[config.mk]
export PLATFORM = asap7
export DESIGN_NAME = line_buffer_chain
export DESIGN_NICKNAME = d
export VERILOG_FILES = /design/src/rtl/line_buffer_chain.sv
export SDC_FILE = /design/constraint.sdc
export NUM_CORES = 2
export LEC_CHECK = 0
export BUFFER_PORTS_ARGS = -buffer_cell BUFx2_ASAP7_75t_R
export CORE_ASPECT_RATIO = 1.1
export CORE_MARGIN = 1
export CORE_UTILIZATION = 55
export CORNER = TC
export DETAILED_ROUTE_END_ITERATION = 8
export GPL_ROUTABILITY_DRIVEN = 0
export GPL_TIMING_DRIVEN = 0
export PLACE_DENSITY_LB_ADDON = 0.25
export SYNTH_ARGS = -nofsm -noshare
export SYNTH_HDL_FRONTEND = slang
export SYNTH_SLANG_ARGS = --single-unit
export TNS_END_PERCENT = 5
[constraint.sdc]
# times in ps, capacitances in fF
create_clock -name clk -period 772 [get_ports clk]
set_input_delay 115.8 -clock clk [delete_from_list [all_inputs] [get_ports clk]]
set_output_delay 115.8 -clock clk [all_outputs]
set_load 1 [all_outputs]
[src/rtl/line_buffer_chain.sv]
// Line buffer chain: KERNEL_LENGTH-1 row stores turn a raster pixel stream into column vectors.
// Optional macro LINE_BUFFER_DEBUG_EN adds dbg_col_cnt / dbg_row_cnt counter mirrors.
module line_buffer_chain #(
  parameter int DATA_WIDTH    = 32,
  parameter int ROW_LENGTH    = 32,
  parameter int KERNEL_LENGTH = 3
) (
  input  logic                                clk,
  input  logic                                rst,
  input  logic                                clear,
  input  logic                                in_valid,
  output logic                                in_ready,
  input  logic [DATA_WIDTH-1:0]               din,
  output logic                                out_valid,
  input  logic                                out_ready,
  output logic [KERNEL_LENGTH*DATA_WIDTH-1:0] dout,
  output logic                                out_eol,
`ifdef LINE_BUFFER_DEBUG_EN
  output logic [$clog2(ROW_LENGTH)-1:0]       dbg_col_cnt,
  output logic [$clog2(KERNEL_LENGTH)-1:0]    dbg_row_cnt,
`endif
  output logic                                full_flag
);

  localparam int CW = $clog2(ROW_LENGTH);
  localparam int RW = $clog2(KERNEL_LENGTH);
  localparam logic [CW-1:0] COL_LAST = CW'(ROW_LENGTH - 1);
  localparam logic [RW-1:0] ROW_LAST = RW'(KERNEL_LENGTH - 1);
  localparam logic [RW-1:0] ROW_PRE  = RW'(KERNEL_LENGTH - 2);

  typedef enum logic {FILL, STREAM} state_t;

  state_t                                state;
  logic [CW-1:0]                         col_cnt;
  logic [RW-1:0]                         row_cnt;
  logic [DATA_WIDTH-1:0]                 store [KERNEL_LENGTH-1][ROW_LENGTH];
  logic [KERNEL_LENGTH*DATA_WIDTH-1:0]   candidate;
  logic                                  accept;
  logic                                  col_wrap;

  // Handshake: a pixel moves when in_valid && in_ready; a vector moves when
  // out_valid && out_ready. A held, untaken vector blocks new input.
  assign in_ready  = !clear && (!out_valid || out_ready);
  assign accept    = in_valid && in_ready;
  assign col_wrap  = (col_cnt == COL_LAST);
  assign full_flag = (state == STREAM);

  // Index 0 is the oldest row, the live pixel is the newest.
  always_comb begin
    candidate = '0;
    for (int i = 0; i < KERNEL_LENGTH - 1; i++)
      candidate[i*DATA_WIDTH +: DATA_WIDTH] = store[KERNEL_LENGTH-2-i][col_cnt];
    candidate[(KERNEL_LENGTH-1)*DATA_WIDTH +: DATA_WIDTH] = din;
  end

  // Row stores carry no reset; their contents only matter once refilled.
  always_ff @(posedge clk) begin
    if (accept) begin
      store[0][col_cnt] <= din;
      for (int j = 1; j < KERNEL_LENGTH - 1; j++)
        store[j][col_cnt] <= store[j-1][col_cnt];
    end
  end

  always_ff @(posedge clk or posedge rst) begin
    if (rst) begin
      state     <= FILL;
      col_cnt   <= '0;
      row_cnt   <= '0;
      out_valid <= 1'b0;
      out_eol   <= 1'b0;
      dout      <= '0;
    end else if (clear) begin
      state     <= FILL;
      col_cnt   <= '0;
      row_cnt   <= '0;
      out_valid <= 1'b0;
      out_eol   <= 1'b0;
    end else begin
      if (accept) begin
        col_cnt <= col_wrap ? '0 : col_cnt + 1'b1;
        if (col_wrap && row_cnt != ROW_LAST)
          row_cnt <= row_cnt + 1'b1;
        if (col_wrap && row_cnt == ROW_PRE)
          state <= STREAM;
      end
      if (accept && state == STREAM) begin
        dout      <= candidate;
        out_valid <= 1'b1;
        out_eol   <= col_wrap;
      end else if (out_ready) begin
        out_valid <= 1'b0;
        out_eol   <= 1'b0;
      end
    end
  end

`ifdef LINE_BUFFER_DEBUG_EN
  assign dbg_col_cnt = col_cnt;
  assign dbg_row_cnt = row_cnt;
`endif

endmodule

==> qor.yml <==
synth:
  synth_cells: 11300
  synth_ff_type: "DFFHQNx1"
  syn_avg_cell_area_um2: 0.128
  synth.cell_area_um2: 1440
  yosysWarnings: 1
  yosysUniqueCellTypes: 39
  ys_seq_area_frac: 0.442
  synth_seq_cells: 2154
  async_flop_share: 0.0492
grt:
  grt_max_degree: 44
  grt_overflow: 0
  grtUsageTotal: 0.236
  grt_pass1_vias: 96800
  grt_pass1_wl_mm: 75.2
pwr:
  p_per_area_nw_per_um2: 5270
  max-vdd-ir-drop_mv: 4.23
  finalPower_mw: 8.09
  p_leak_nw: 1630
sta:
  tns_ps: 0
  setup_violations: 0
  maxSlewHeadroom: 0.351
  max_freq_mhz: 1690
  slew_viol_final: 0
  setup_ws_ps: 180
  whs_ps: 13.6
  fin_crit_sh: 0.767
  worst_pin_slew_ps: 208
  rsz0062_at_grt: "no"
  fin_crit_ps: 592
  clock_skew_ps: 21.0
  hold_viol: 0
worst_setup_path:
  crit_type: "flip-flop to flip-flop"
  critPathMaxFanout: 10
  critPathBufInv: 5
  critPathSlowestCell: "BUFx2"
  start_kind: "flip-flop"
  cpPeakStageDelay_ps: 79
  path_cells: "BUFx6f -> BUFx2 -> AND3x1 -> BUFx2 -> NAND2x1 -> BUFx2 -> BUFx2 -> NAND2x1 -> OA21x2"
  crit_cells: 9
  crit_family: "buffers and inverters"
  end_kind: "flip-flop"
  cpMostUsedCell: "BUFx2"
  worstPathRequired_ps: 872
  critical_path_arrival_ps: 692
  ff2ff_path_depth: 9
final_layout:
  stdcell_count: 12200
  post-route-util: 0.589
  fin_area_um2: 1530
  num_antenna_cells: 0
  nets: 11700
  layout_common_cells: "2048 x DFFHQNx1, 1822 x NAND2x1, 1789 x OA21x2"
  drive_gt1_frac: 0.353
  final_common_cell: "DFFHQNx1"
  area_delta_synth_final_pct: 6.51
die:
  die_area_um2: 2830
  die_h_um: 55.7
  coreArea_um2: 2610
  num_io_pins: 137
  die_w_um: 50.8
  num_rows: 198
  initial_utilization: 0.553
drt:
  first_pass_iters: 6
  dr.max_layer_used: "M7"
  wl_m2_mm: 15.0
  postRouteAntennaNets: 0
  drc: 0
  drt_iter0_drc: 3227
  m4_length_mm: 11.0
  viasPerCell: 9.76
  dr_total_vias: 119000
  wl_mm: 58.5
  wl_per_cell_um: 4.80
  dr_wl_m3_mm: 26.0
cts:
  cts_hold_buf: 0
  cts_buffers: 112
  cts-resized-gates: 0
  tritoncts: "done"
  clockBufferDepth: 3
  cts.clk_slew.worst_paths_ps: 23
  root_buffer: "BUFx16f"
  cts_setup_buffers: 0
  worstSkewPairLatency_ps: 124
  htreeDepth: 3
  numClockSinks: 2154
place:
  dp_hpwl_mm: 43.9
  io_buffers: 135
  dp_slack_ps: 209
  dpl-instance-area_um2: 1470
  dp.cells: 12000
flow_run:
  drv_cap: 0
hold_path:
  hp-class: "input port to asynchronous set/reset pin"
status:
  status: "complete, no violations"
[cell families after synthesis]
group / after synthesis / share of synthesized area
other cells: 1 / 0.0000304
compound gates: 4214 / 0.293
buf+inv: 2132 / 0.0935
xor+xnor: 2 / 0.000223
simple gates: 2756 / 0.171
flops: 2154 / 0.442
[Yosys cell counts (3+ instances only)]
library cell  number  area share
NAND2x1         1822        0.11
INVx1           1032       0.031
AOI21x1           36      0.0029
OR5x1             90      0.0073
OA22x2            28      0.0028
AND3x1           172       0.010
AND3x2             3     0.00021
OR3x1             17      0.0010
NOR2x2             4     0.00040
AND2x4            13      0.0013
AND2x2            66      0.0040
BUFx4f            22      0.0018
BUFx3            117      0.0071
DFFASRHQNx1      106       0.028
BUFx6f            82      0.0083
OR4x1             57      0.0040
AO222x2            5     0.00061
OA211x2          710       0.057
OR3x2             25      0.0018
AO32x1           108      0.0087
AO21x1          1534       0.093
OR2x2             35      0.0021
OA21x2          1789        0.13
BUFx2            872       0.044
DFFHQNx1        2048        0.41
NOR2x1           443       0.027
BUFx12f            4     0.00073
AND4x1             4     0.00028
[sequential cells by signal, indices dropped and copies added, names as in the netlist]
signal,count
store,2048
dout,96
col_cnt,5
row_cnt,2
full_flag,1
out_eol,1
out_valid,1
[per-layer routing]
| layer | up-vias | global-route usage |
|---|---|---|
| M3 | 13600 | 0.454 |
| M1 | 38100 | - |
| M6 | 21 | 0.00146 |
| M5 | 214 | 0.152 |
| M7 | - | 0.00187 |
| M4 | 2542 | 0.127 |
| M2 | 64600 | 0.437 |
[worst reg2reg max path: cells and delay by family, from the launching register on]
kind / cells / stage delay [ps]
AOI/OAI and AO/OA: 1 / 24
buffers and inverters: 5 / 316
DFF: 1 / 69
and+or+nand+nor: 3 / 167
[report_power, final]
part | switching (mW) | internal, mW
combinational | 0.823 | 0.604
sequential | 0.104 | 3.56
clock | 1.25 | 1.75
total | 2.18 | 5.91
[worst paths after layout]
path,start,end,slack (ps)
worst max-delay path,col_cnt[2],store[0][1246],180
worst min-delay path,rst,dout[5],14
worst max register to register,col_cnt[2],store[0][1246],180
worst min register to register,full_flag,full_flag,64
max in group asynchronous,rst,dout[57],627
min in group clk,clear,full_flag,27
[area by class of cell]
type | instances | area, µm²
multi-input combinational | 6972 | 668
inverter | 1035 | 45.4
tap | 496 | 14.5
sequential | 2154 | 637
tie | 106 | 4.64
fill | 13400 | 1070
clock buffer | 175 | 60.0
clock inverter | 35 | 3.92
buffer | 1097 | 89.4
timing repair buffer | 137 | 10.7
(Power assumes the default switching activity.)
